`src/rtl/seq_div_unit.sv`:
```
// seq_div_unit: multi-cycle unsigned restoring divider, one quotient bit per clock.
module seq_div_unit #(
  parameter int WIDTH = 8
) (
  input  logic             clk,
  input  logic             rst_n,
  input  logic             start,
  input  logic [WIDTH-1:0] dividend,
  input  logic [WIDTH-1:0] divisor,
  output logic             busy,
  output logic             done,
  output logic [WIDTH-1:0] quotient,
  output logic [WIDTH-1:0] remainder,
  output logic             div_by_zero
);
  typedef enum logic [1:0] {IDLE, CALC, DONE} state_t;
  localparam int CW = $clog2(WIDTH);
  state_t state_q, state_d;
  logic [CW-1:0] cnt_q, cnt_d;
  logic [WIDTH-1:0] rem_q, rem_d, dvd_q, dvd_d, dsr_q, dsr_d;
  logic [WIDTH-1:0] quo_q, quo_d, rmd_q, rmd_d;
  logic busy_q, busy_d, done_q, done_d, dbz_q, dbz_d;
  logic [WIDTH:0] trial, diff;
  logic accept, ge;
  // dvd_q shifts the dividend out at the top while quotient bits enter at the bottom
  always_comb begin
    state_d = state_q;
    cnt_d   = cnt_q;
    rem_d   = rem_q;
    dvd_d   = dvd_q;
    dsr_d   = dsr_q;
    quo_d   = quo_q;
    rmd_d   = rmd_q;
    busy_d  = busy_q;
    done_d  = 1'b0;
    dbz_d   = dbz_q;
    trial   = {rem_q, dvd_q[WIDTH-1]};
    diff    = trial - {1'b0, dsr_q};
    ge      = ~diff[WIDTH];
    accept  = start && (state_q != CALC);
    if (accept) begin
      dvd_d = dividend;
      dsr_d = divisor;
      rem_d = '0;
      dbz_d = (divisor == '0);
      if (divisor == '0) begin
        state_d = DONE;
        done_d  = 1'b1;
        quo_d   = '1;
        rmd_d   = dividend;
      end else begin
        state_d = CALC;
        busy_d  = 1'b1;
        cnt_d   = CW'(WIDTH - 1);
      end
    end else if (state_q == CALC) begin
      rem_d = ge ? diff[WIDTH-1:0] : trial[WIDTH-1:0];
      dvd_d = {dvd_q[WIDTH-2:0], ge};
      cnt_d = cnt_q - CW'(1);
      if (cnt_q == '0) begin
        state_d = DONE;
        busy_d  = 1'b0;
        done_d  = 1'b1;
        quo_d   = dvd_d;
        rmd_d   = rem_d;
      end
    end else if (state_q == DONE) begin
      state_d = IDLE;
    end
  end
  always_ff @(posedge clk or negedge rst_n) begin
    if (!rst_n) begin
      state_q <= IDLE;
      cnt_q   <= '0;
      rem_q   <= '0;
      dvd_q   <= '0;
      dsr_q   <= '0;
      quo_q   <= '0;
      rmd_q   <= '0;
      busy_q  <= 1'b0;
      done_q  <= 1'b0;
      dbz_q   <= 1'b0;
    end else begin
      state_q <= state_d;
      cnt_q   <= cnt_d;
      rem_q   <= rem_d;
      dvd_q   <= dvd_d;
      dsr_q   <= dsr_d;
      quo_q   <= quo_d;
      rmd_q   <= rmd_d;
      busy_q  <= busy_d;
      done_q  <= done_d;
      dbz_q   <= dbz_d;
    end
  end
  assign busy        = busy_q;
  assign done        = done_q;
  assign quotient    = quo_q;
  assign remainder   = rmd_q;
  assign div_by_zero = dbz_q;
endmodule

```
`config.mk`:
```
export PLATFORM = asap7
export DESIGN_NAME = seq_div_unit
export DESIGN_NICKNAME = d
export VERILOG_FILES = /design/src/rtl/seq_div_unit.sv
export SDC_FILE = /design/constraint.sdc
export NUM_CORES = 1
export LEC_CHECK = 0
export BUFFER_PORTS_ARGS = -buffer_cell BUFx4_ASAP7_75t_R
export CORE_AREA = 1 1 8.3 10.3
export CORNER = TC
export CTS_CLUSTER_SIZE = 20
export DETAILED_ROUTE_END_ITERATION = 16
export DIE_AREA = 0 0 9.3 11.3
export PLACE_DENSITY_LB_ADDON = 0.3
export SLEW_MARGIN = 20
export SYNTH_ARGS = -nofsm -noshare
export SYNTH_HDL_FRONTEND = slang
export SYNTH_SLANG_ARGS = --single-unit
```
`constraint.sdc`:
```
# times in ps, capacitances in fF
create_clock -name clk -period 587 [get_ports clk]
set_clock_uncertainty 5 [all_clocks]
set_input_delay 88.05 -clock clk [delete_from_list [all_inputs] [get_ports clk]]
set_output_delay 88.05 -clock clk [all_outputs]
set_load 2 [all_outputs]
```
Word-level counts from Yosys, hierarchy flattened --
Index checks and enable logic that the tools add are counted.
Operators by class: mux-type cells 29, reduce and logical (&&, ||, !) cells 10, equal/unequal tests 6, bitwise logic cells 1, add/subtract/negate cells 2
Operators with widths (count):
- 2-to-1 mux 8 bit | 13
- 2-to-1 mux 2 bit | 5
- 2-to-1 mux 3 bit | 3
- subtractor 9 x 8 -> 9 bit | 1
- logical NOT 8 bit | 1
- 2-to-1 mux 1 bit | 8
- AND reduction 3 bit | 2
- inequality test 2 x 1 -> 1 bit, second input constant | 2
- AND reduction 2 bit | 2
- nonzero test 2 bit | 2
- logical NOT 3 bit | 1
- inequality test 3 x 2 -> 1 bit, second input constant | 1
- nonzero test 3 bit | 1
- subtractor 3 x 1 -> 3 bit, second input constant | 1
- == test 2 x 1 -> 1 bit, second input constant | 1
- == test 2 bit, second input constant | 1
- inequality test 2 bit, second input constant | 1
- logical AND 1 bit | 1
- inverter 1 bit | 1
Word-level totals: register bits 48

Logic depth before layout (Yosys ltp) --
Gate-level depths: netlist of run 1.
word-level depth 5, mapped depth 11

Least setup slack after synthesis of run 1 --
No wires, ideal clock.
path type register to register, from register dsr_q[0], to register rmd_q[2] (netlist: remainder[2]), stages on the path, launching flop included 11, clock period less this slack 373.0 ps, path buffers 0, setup slack 214.0 ps, data arrival time 347.0 ps, cell sequence DFFASRHQNx1 -> INVx1 -> AND2x2 -> FAx1 -> MAJx2 -> OA211x2 -> OA21x2 -> XNOR2x2 -> AND2x2 -> XNOR2x1 -> AO221x2
On the way: cells in the longest elaborated chain, start to end 5
Ends and longest elaborated chain:
- start, declared | line 20 | logic [WIDTH-1:0] rem_q, rem_d, dvd_q, dvd_d, dsr_q, dsr_d;
- start signal, assigned | line 88 | dsr_q <= dsr_d;
- subtractor 9 x 8 -> 9 bit | line 38 | diff = trial - {1'b0, dsr_q};
- 2-to-1 mux 8 bit | line 57 | rem_d = ge ? diff[WIDTH-1:0] : trial[WIDTH-1:0];
- 2-to-1 mux 8 bit | line 60 | if (cnt_q == '0) begin
- 2-to-1 mux 8 bit | line 56 | end else if (state_q == CALC) begin
- 2-to-1 mux 8 bit | line 41 | if (accept) begin
- end signal, assigned | line 90 | rmd_q <= rmd_d;
- end, declared | line 21 | logic [WIDTH-1:0] quo_q, quo_d, rmd_q, rmd_d;
Every way passes these cells. The select of a mux whose other input is x is not followed. A chain may end at the register's enable or synchronous reset.

Worst setup path after layout of run 1 --
from register state_q[0], to register rmd_q[7] (netlist: remainder[7])
On the way: cells in the longest elaborated chain, start to end 4, elaborated cells on any way between the ends 8
Ends and longest elaborated chain:
- start, declared | line 18 | state_t state_q, state_d;
- start signal, assigned | line 84 | state_q <= state_d;
- inequality test 2 x 1 -> 1 bit | line 40 | accept = start && (state_q != CALC);
- logical AND 1 bit | line 40
- inequality test 2 x 1 -> 1 bit (no line) / nonzero test 2 bit (equally long branches)
- AND reduction 3 bit (no line)
Parallel ways exist; a longest one is shown, timed or not.

==> flow_summary.toml, run 1 <==
[floorplanning]
die_h_um = 11.3
start_util = 0.602
num_rows = 34
die_w_um = 9.30
core_um2 = 66.4
dieArea_um2 = 105
boundaryPins = 38

[synthesis]
netlist.area_leader.share = 0.455
synthArstFlopShare = 1.00
synth.area.top_cells = "DFFASRHQNx1 46%, AO21x1 4.4%, NAND2x1 4.4%, AOI21x1 4.1%, INVx1 4.0%"
yosysMostFrequentCell = "DFFASRHQNx1"
synth.ff_latch_count = 48
ys_seq_area_frac = 0.455
syn_area_um2 = 40.0
syn_area_per_cell_um2 = 0.146
yosysUniqueCellTypes = 32
ys_warn_count = 1
synth.top_cells.by_count = "48 x DFFASRHQNx1, 37 x INVx1, 20 x AO21x1, 20 x NAND2x1"
synthCells = 274
netlist.top_cell.by_area = "DFFASRHQNx1"
synthFlopType = "DFFASRHQNx1"

[cells_and_area]
final_nets = 375
stdcell_count = 424
syn_to_final_growth_pct = 19.5
drive_gt1_frac = 0.298
final_area_um2 = 47.8
antenna_cells = 0

[clock_network]
h-tree-depth = 2
cts_tree = "done"
clkLatencyLatePin_ps = 59
clockBufferDepth = 2
cts_root_buffer = "BUFx2"
post-cts-setup-buffers = 0
cts_sinks = 48
clk_pin_slew_ps = 46
postCtsHoldBufs = 0
cts_resized = 0
numCtsBuffers = 5

[flow_run]
maxCapViolCount = 0

[route]
wl_m2_um = 232
drc = 0
wl_m4_um = 70
vias_per_cell = 6.54
wl_m3_um = 390
wl_per_cell_um = 1.71
ant_nets = 0
drt-total-wl_um = 723
drt_iter0_drc = 48
drt_first_pass_iters = 3
dr_total_vias = 2773

[global_route]
overflow = 0
grt_max_degree = 49
grt_pass1_vias = 2584
grt_usage = 0.0893
grt_first_pass_wirelength_mm = 1.20

[worst_setup_path]
r2r_end = "remainder[7]$_DFFE_PN0P_"
worstRegToRegCells = 8
start_kind = "flop"
ff2ff_setup_slack_ps = 145
rr_startpoint = "state_q[0]$_DFFE_PN0P_"
required_ps = 624
crit_type = "reg2reg"
worstPathArrival_ps = 478
endpoint_kind = "flop"
worstPathMaxFanout = 19

[placed_design]
gp_congestion = 0.534
hpwl_um = 534
placed_area_um2 = 47.0
io_buffers = 37
dp_cells = 416

[timing]
hold_viol_final = 0
final-setup-viol-count = 0
max_slew.worst_pin.slew_ps = 167
fin_crit_sh = 0.753
tns_ps = 0
drv_slew = 0
slew_headroom = 0.479
fin_crit_ps = 442
rsz0062_at_grt = "false"
max_freq_mhz = 2260

[power_and_ir_drop]
leakage_uw = 0.0323
pwr_density_cell_mw_per_mm2 = 13900
peakVddDrop_uv = 3320

[hold_path]
hold_path_class = "in2async"

[run_status]
status = "finished clean"
kinds of logic (layout without fill, tap and decap cells):
kind of cell    Yosys count  count (layout)  synth area share
buf+inv                  51              86            0.0675
xor+xnor                 14              14            0.0573
compound gates           86              86             0.246
flops                    48              48             0.455
fa+ha+maj                 6               6            0.0215
simple gates             68              68             0.151
other cells               1              48           0.00109
per-layer routing:
metal | track usage | share of wire | vias to the layer above
M7 | 0 | 0 | -
M6 | 0 | 0 | 0
M5 | 0.0344 | 0.041 | 0
M4 | 0.0237 | 0.097 | 36
M3 | 0.186 | 0.54 | 191
M2 | 0.194 | 0.32 | 1513
M1 | - | - | 1033
report_power, final:
part           internal [uW]  switching [uW]  leakage [uW]
sequential               162            48.5       0.00875
clock                   17.4            32.3      0.000827
combinational            214             189        0.0227
worst max path at each step:
| stage | from | end | slack (ps) | depth (start not counted) |
|---|---|---|---|---|
| finish | state_q[0]$_DFFE_PN0P_ | remainder[7]$_DFFE_PN0P_ | 145 | 8 |
| global route | state_q[0]$_DFFE_PN0P_ | remainder[7]$_DFFE_PN0P_ | 127 | 8 |
| CTS | state_q[0]$_DFFE_PN0P_ | remainder[7]$_DFFE_PN0P_ | 150 | 8 |
| detailed placement | divisor[5] | remainder[7]$_DFFE_PN0P_ | 140 | 8 |
| global placement | divisor[5] | remainder[7]$_DFFE_PN0P_ | 147 | 8 |
| floorplan | dsr_q[0]$_DFFE_PN0P_ | remainder[2]$_DFFE_PN0P_ | 214 | 10 |
worst max-delay path: stages, from the launching register on:
cell,delay (ps)
DFFASRHQNx1,73
INVx1,19
AND2x2,57
AND4x1,39
BUFx3,37
NOR2x1,81
AND2x2,50
OR4x1,42
OAI21x1,10
state kept, by name, summed over array words and instances (netlist names):
register / cells
dvd_q: 8
div_by_zero: 1
state_q: 2
busy: 1
done: 1
cnt_q: 3
quotient: 8
rem_q: 8
dsr_q: 8
remainder: 8
layout make-up:
cell class / instances / area, um2
Tie cell: 48 / 2.10
Sequential cell: 48 / 18.2
Fill cell: 340 / 18.7
Inverter: 38 / 1.68
Multi-Input combinational cell: 174 / 19.0
Clock inverter: 2 / 0.160
Timing Repair Buffer: 40 / 4.04
Tap cell: 68 / 1.98
Clock buffer: 6 / 0.569
through the flow:
stage / total power [uW] / util / setup slack [ps] / hold slack (ps)
floorplan: 559 / - / 214 / 50.1
global placement: 613 / 0.708 / 147 / 52.5
detailed placement: 618 / 0.708 / 140 / 53.5
CTS: 666 / 0.719 / 150 / 38.8
global route: 692 / 0.719 / 127 / 36.2
finish: 663 / 0.719 / 145 / 36.9
cells in the final DEF, fill, tap and decap left out, types with 2 or more instances in the layout:
master       netlist  final
BUFx4              0     37
MAJx2              5      5
AND4x1             2      2
AOI21x1           14     14
XNOR2x1            2      2
BUFx2             12      5
BUFx3              0      3
NAND2x1           20     20
OA211x2           13     13
OA21x2            10     10
AOI22x1            9      9
OA22x2             2      2
DFFASRHQNx1       48     48
OR4x1              3      3
XOR2x2             5      5
AND2x2            14     14
AO22x1             2      2
AND3x1             8      8
AO21x1            20     20
OAI21x1           10     10
OR3x1             10     10
NOR2x1            10     10
TIEHIx1            1     48
INVx1             37     37
XNOR2x2            6      6
AO221x1            3      3
Power figures use the tool's default switching activity.
==> run 2, diff against run 1 <==
Settings changed: CORE_AREA 1 1 8.3 10.3 to 1 1 8.9 11.1, DIE_AREA 0 0 9.3 11.3 to 0 0 9.9 12.1.
Clock period 587 ps to 400 ps, I/O delays scaled along.
==> run 2 against run 1 <==
Worst setup slack worse by 130 ps; maximum frequency is 15% higher; non-clock buffer count is 9 higher; hold slack worse by 22 ps; total power is 50% higher; final cell count is 3.5% higher; register-to-register slack worse by 130 ps; global-route usage is 0.80 points lower; sequential cell count stayed put; design area is 2.1% higher; sequential share of layout area is 0.77 points lower; combinational power is 54% higher; critical endpoint is now rem_q[5]$_DFFE_PN0P_; largest power group unchanged; highest routed layer unchanged.
==> flow_summary.toml, run 2 (same netlist as run 1, synthesis figures left out) <==
[run_status]
status = "finished clean"

[global_route]
grt_usage = 0.0812
grt_pass1_vias = 2636
grt_max_degree = 49
grt_first_pass_wirelength_mm = 1.25
grtUsagem4 = 0.0220
grtUsagem2 = 0.172
top_usage_layer = "M2"
m3_usage = 0.171
overflow = 0

[placed_design]
io_buffers = 37
gp_congestion = 0.568
pre_cts_ws_ps = 22.4
hpwl_um = 572

[timing]
tns_ps = 0
fin_crit_ps = 383
setup_slack_ps = 16.9
fin_crit_sh = 0.958
drv_slew = 0
rsz0062_at_grt = "false"
final-setup-viol-count = 0
max_freq_mhz = 2610
hold_viol_final = 0
max_slew.worst_pin.slew_ps = 141
slew_headroom = 0.560

[worst_setup_path]
required_ps = 440
cp_slowest_stage_delay_ps = 71
worstPathArrival_ps = 423
cp_cell_sequence = "AND2x2 -> FAx1 -> MAJx2 -> OA211x2 -> OA21x2 -> XNOR2x2 -> BUFx3 -> OR3x1 -> NAND2x1 -> AO21x1"
worst_path_dominant_cell_family = "simple AND/OR/NAND/NOR gates"
path_buf_inv = 1
endpoint_kind = "flop"
worst_path_max_delay_cell = "DFFASRHQNx1"
start_kind = "flop"
crit_type = "reg2reg"
worstPathMaxFanout = 12

[cells_and_area]
final_nets = 384
syn_to_final_growth_pct = 22.0
final_cell_mix = "48 x DFFASRHQNx1, 48 x TIEHIx1, 37 x INVx1, 37 x BUFx4"
finalCoreUtilization = 0.623
antenna_cells = 0
drive_gt1_frac = 0.315

[floorplanning]
start_util = 0.511
die_w_um = 9.90
die_h_um = 12.1
boundaryPins = 38
dieArea_um2 = 120
num_rows = 37
core_um2 = 78.2

[power_and_ir_drop]
p_sw_frac = 0.404
leakage_uw = 0.0334
peakVddDrop_uv = 4270
pwr-share-seq = 0.305
internal_power_uw = 594
pwr_density_cell_mw_per_mm2 = 20400
power_frac_comb = 0.623
pwr-share-clk = 0.073
p_switching_uw = 402

[route]
drt_first_pass_iters = 4
ant_nets = 0
drt_iter0_drc = 75
wl_per_cell_um = 1.76
dr_total_vias = 2868
drc = 0
vias_per_cell = 6.53
drt-total-wl_um = 772

[clock_network]
cts_tree = "done"
clk_pin_slew_ps = 46
post-cts-setup-buffers = 0
postCtsHoldBufs = 0
cts_sinks = 48
numCtsBuffers = 5
h-tree-depth = 2
cts_root_buffer = "BUFx2"
clockBufferDepth = 2
clkLatencyLatePin_ps = 59
cts_resized = 0

[flow_run]
maxCapViolCount = 0

[hold_path]
hold_path_class = "in2reg"
==> run 2: worst paths after layout <==
| path | start | cells past startpoint | endpoint | slack, ps |
|---|---|---|---|---|
| min in group asynchronous | rst_n | 2 | dsr_q[6]$_DFFE_PN0P_ | 16 |
| max reg2reg | dvd_q[7]$_DFFE_PN0P_ | 10 | rem_q[5]$_DFFE_PN0P_ | 17 |
| max | dvd_q[7]$_DFFE_PN0P_ | 10 | rem_q[5]$_DFFE_PN0P_ | 17 |
| min | divisor[4] | 2 | dsr_q[4]$_DFFE_PN0P_ | 15 |
| min reg2reg | busy$_DFFE_PN0P_ | 1 | busy$_DFFE_PN0P_ | 50 |
| max in group asynchronous | rst_n | 2 | remainder[2]$_DFFE_PN0P_ | 327 |
==> run 2: per-stage QoR <==
step / total power, uW / hold WS (ps) / cell area, um2 / cells
final: 996 / 15.0 / 48.8 / 439
after global routing: 1030 / 10.3 / 48.8 / 439
after CTS: 998 / 9.43 / 48.7 / 438
after detailed placement: 928 / 51.8 / 48.0 / 430
after global placement: 923 / 52.4 / 48.0 / 430
after floorplan: 821 / 33.8 / 42.0 / 321
==> run 2: cell type report <==
type	count	area (um2)
clock buffer	6	0.539
clock inverter	2	0.175
fill	432	29.5
inverter	38	1.68
multi-input combinational	174	19.0
sequential	48	18.2
tap	74	2.16
tie	48	2.10
timing repair buffer	49	4.87
==> run 2: layer usage <==
| metal | wire [um] | vias to the layer above |
|---|---|---|
| M3 | 401 | 190 |
| M6 | 0 | 0 |
| M1 | - | 1052 |
| M5 | 39 | 0 |
| M7 | 0 | - |
| M2 | 267 | 1592 |
| M4 | 63 | 34 |
==> run 2: power by group through the flow <==
stage                     combinational [uW]  clock (uW)  sequential [uW]
after floorplan                          515           0              306
after global placement                   614           0              308
after detailed placement                 618           0              310
after CTS                                621        73.2              304
after global routing                     647        78.0              308
final                                    620        72.4              303
==> run 2: worst register-to-register path, stage delays in order, from the launching register on <==
cell,delay [ps]
DFFASRHQNx1,71
AND2x2,29
FAx1,32
MAJx2,34
OA211x2,28
OA21x2,23
XNOR2x2,51
BUFx3,35
OR3x1,33
NAND2x1,12
AO21x1,17
==> run 3, diff against run 2 <==
Settings changed: ABC_AREA set to 1, CORE_AREA 1 1 8.9 11.1 to 1 1 9.2 11.4, DIE_AREA 0 0 9.9 12.1 to 0 0 10.2 12.4.
==> run 3 against run 2 <==
Maximum frequency rose by 2.4%; sequential power grew 2%; combinational power rose by 5.3%; non-clock buffer count fell by 7; first-iteration DRC count shrank 19%; routed wire length down 6.5%; synthesized cell count rose by 12%; design area increased by 4.1%; sequential share of layout area is 1.5 points lower; sequential cell count unchanged; critical path type unchanged; critical endpoint is now rem_q[7]$_DFFE_PN0P_; largest cell class unchanged; highest routed layer unchanged.
==> flow_summary.toml, run 3 <==
[run_status]
status = "finished clean"

[clock_network]
clk_pin_slew_ps = 48
cts_resized = 0
clockBufferDepth = 2
cts_tree = "done"
numCtsBuffers = 5
h-tree-depth = 2
post-cts-setup-buffers = 0
cts_root_buffer = "BUFx2"
postCtsHoldBufs = 0
cts_sinks = 48
clkLatencyLatePin_ps = 59

[global_route]
grt_pass1_vias = 2726
grt_first_pass_wirelength_mm = 1.22
overflow = 0
grt_usage = 0.0750
grt_max_degree = 49

[worst_setup_path]
endpoint_kind = "flop"
required_ps = 449
start_kind = "flop"
worst_path_dominant_cell_family = "compound AO/OA/AOI/OAI gates"
path_buf_inv = 3
cp_slowest_stage_delay_ps = 76
worstPathMaxFanout = 9
cp_cell_sequence = "INVx1 -> NAND2x1 -> INVx1 -> FAx1 -> INVx1 -> AOI21x1 -> OAI21x1 -> OAI21x1 -> NOR2x1 -> OAI21x1 -> NOR2x1 -> NOR2x1 -> AOI21x1"
crit_type = "reg2reg"
worst_path_max_delay_cell = "DFFASRHQNx1"
worstPathArrival_ps = 423

[route]
vias_per_cell = 5.87
wl_m4_um = 56
drc = 0
drt_first_pass_iters = 4
drt_iter0_drc = 61
dr_total_vias = 2767
wl_m2_um = 253
wl_m3_um = 393
ant_nets = 0
wl_per_cell_um = 1.53
drt-total-wl_um = 722

[timing]
max_slew.worst_pin.slew_ps = 125
slew_headroom = 0.608
max_freq_mhz = 2670
fin_crit_sh = 0.935
rsz0062_at_grt = "false"
fin_crit_ps = 374
drv_slew = 0
whs_ps = 5.62
hold_viol_final = 0
tns_ps = 0
final-setup-viol-count = 0

[synthesis]
yosysUniqueCellTypes = 30
syn_area_um2 = 42.4
synthCells = 307
synth.area.top_cells = "DFFASRHQNx1 43%, NOR2x1 12%, AOI21x1 8.8%, INVx1 4.8%, AO21x1 4.7%"
netlist.top_cell.by_area = "DFFASRHQNx1"
ys_seq_area_frac = 0.429
yosysMostFrequentCell = "NOR2x1"
synthArstFlopShare = 1.00
synth.ff_latch_count = 48
syn_area_per_cell_um2 = 0.138
netlist.area_leader.share = 0.429
synth.top_cells.by_count = "57 x NOR2x1, 48 x DFFASRHQNx1, 47 x INVx1, 32 x AOI21x1, 23 x AO21x1"
ys_warn_count = 1
synthFlopType = "DFFASRHQNx1"

[floorplanning]
boundaryPins = 38
num_rows = 38
start_util = 0.507
die_w_um = 10.2
die_h_um = 12.4
core_um2 = 83.7
dieArea_um2 = 126

[cells_and_area]
antenna_cells = 0
final_common_cell = "NOR2x1"
drive_gt1_frac = 0.215
nFillCells = 469
final_area_um2 = 50.8
final_cell_mix = "57 x NOR2x1, 48 x DFFASRHQNx1, 48 x TIEHIx1"
stdcell_count = 471
final_nets = 414
syn_to_final_growth_pct = 19.6
finalCoreUtilization = 0.607

[placed_design]
gp_congestion = 0.557
hpwl_um = 569
placed_area_um2 = 50.1
io_buffers = 37
dp_cells = 463

[flow_run]
maxCapViolCount = 0

[power_and_ir_drop]
pwr_density_cell_mw_per_mm2 = 20400
peakVddDrop_uv = 4910
leakage_uw = 0.0319

[hold_path]
hold_path_class = "in2async"
run 3: layer usage:
layer / track usage / up-vias / part of all wire
M7: 0 / - / 0
M6: 0 / 0 / 0
M5: 0.0170 / 0 / 0.025
M4: 0.0215 / 18 / 0.078
M3: 0.170 / 119 / 0.54
M2: 0.156 / 1532 / 0.35
M1: - / 1098 / -
run 3: stage by stage:
stage	total power, uW	setup slack [ps]
after detailed placement	974	30.9
after global placement	968	35.5
after global routing	1080	6.33
after CTS	1040	23.1
final	1040	26.0
after floorplan	874	53.2
run 3: power by group:
part	total, uW	leakage, uW	internal, uW	switching (uW)
logic	653	0.0227	291	362
registers	310	0.00844	238	72.3
clock network	73.4	0.000784	23.8	49.7
run 3: cell families after synthesis:
logic type,share of synthesized area
xor gates and xnor gates,0.0529
adders and majority gates,0.00481
and+or+nand+nor,0.204
DFF,0.429
buffers and inverters,0.0790
AOI/OAI and AO/OA,0.229
other,0.00103
run 3: path summary, 6_finish.rpt:
| path | start | to | slack (ps) | cells past startpoint |
|---|---|---|---|---|
| max reg2reg | dsr_q[0]$_DFFE_PN0P_ | rem_q[7]$_DFFE_PN0P_ | 26 | 13 |
| min | rst_n | cnt_q[1]$_DFFE_PN0P_ | 6 | 1 |
| max in group asynchronous | rst_n | dvd_q[2]$_DFFE_PN0P_ | 340 | 1 |
| min in group clk | divisor[2] | dsr_q[2]$_DFFE_PN0P_ | 16 | 2 |
| max | dsr_q[0]$_DFFE_PN0P_ | rem_q[7]$_DFFE_PN0P_ | 26 | 13 |
| min reg2reg | dvd_q[6]$_DFFE_PN0P_ | quotient[7]$_DFFE_PN0P_ | 48 | 1 |
run 3: final cells by class:
class	count	area, um2	area share
clock inverter	2	0.175	0.00345
tap	76	2.22	0.0437
timing repair buffer	42	4.21	0.0830
inverter	53	2.48	0.0488
tie	48	2.10	0.0414
multi-input combinational	196	20.8	0.411
clock buffer	6	0.539	0.0106
sequential	48	18.2	0.358
run 3: worst reg2reg max path: stages (launching register included):
cell	delay, ps
DFFASRHQNx1	76
INVx1	15
NAND2x1	17
INVx1	16
FAx1	38
INVx1	20
AOI21x1	17
OAI21x1	13
OAI21x1	20
NOR2x1	15
OAI21x1	53
NOR2x1	32
NOR2x1	22
AOI21x1	12
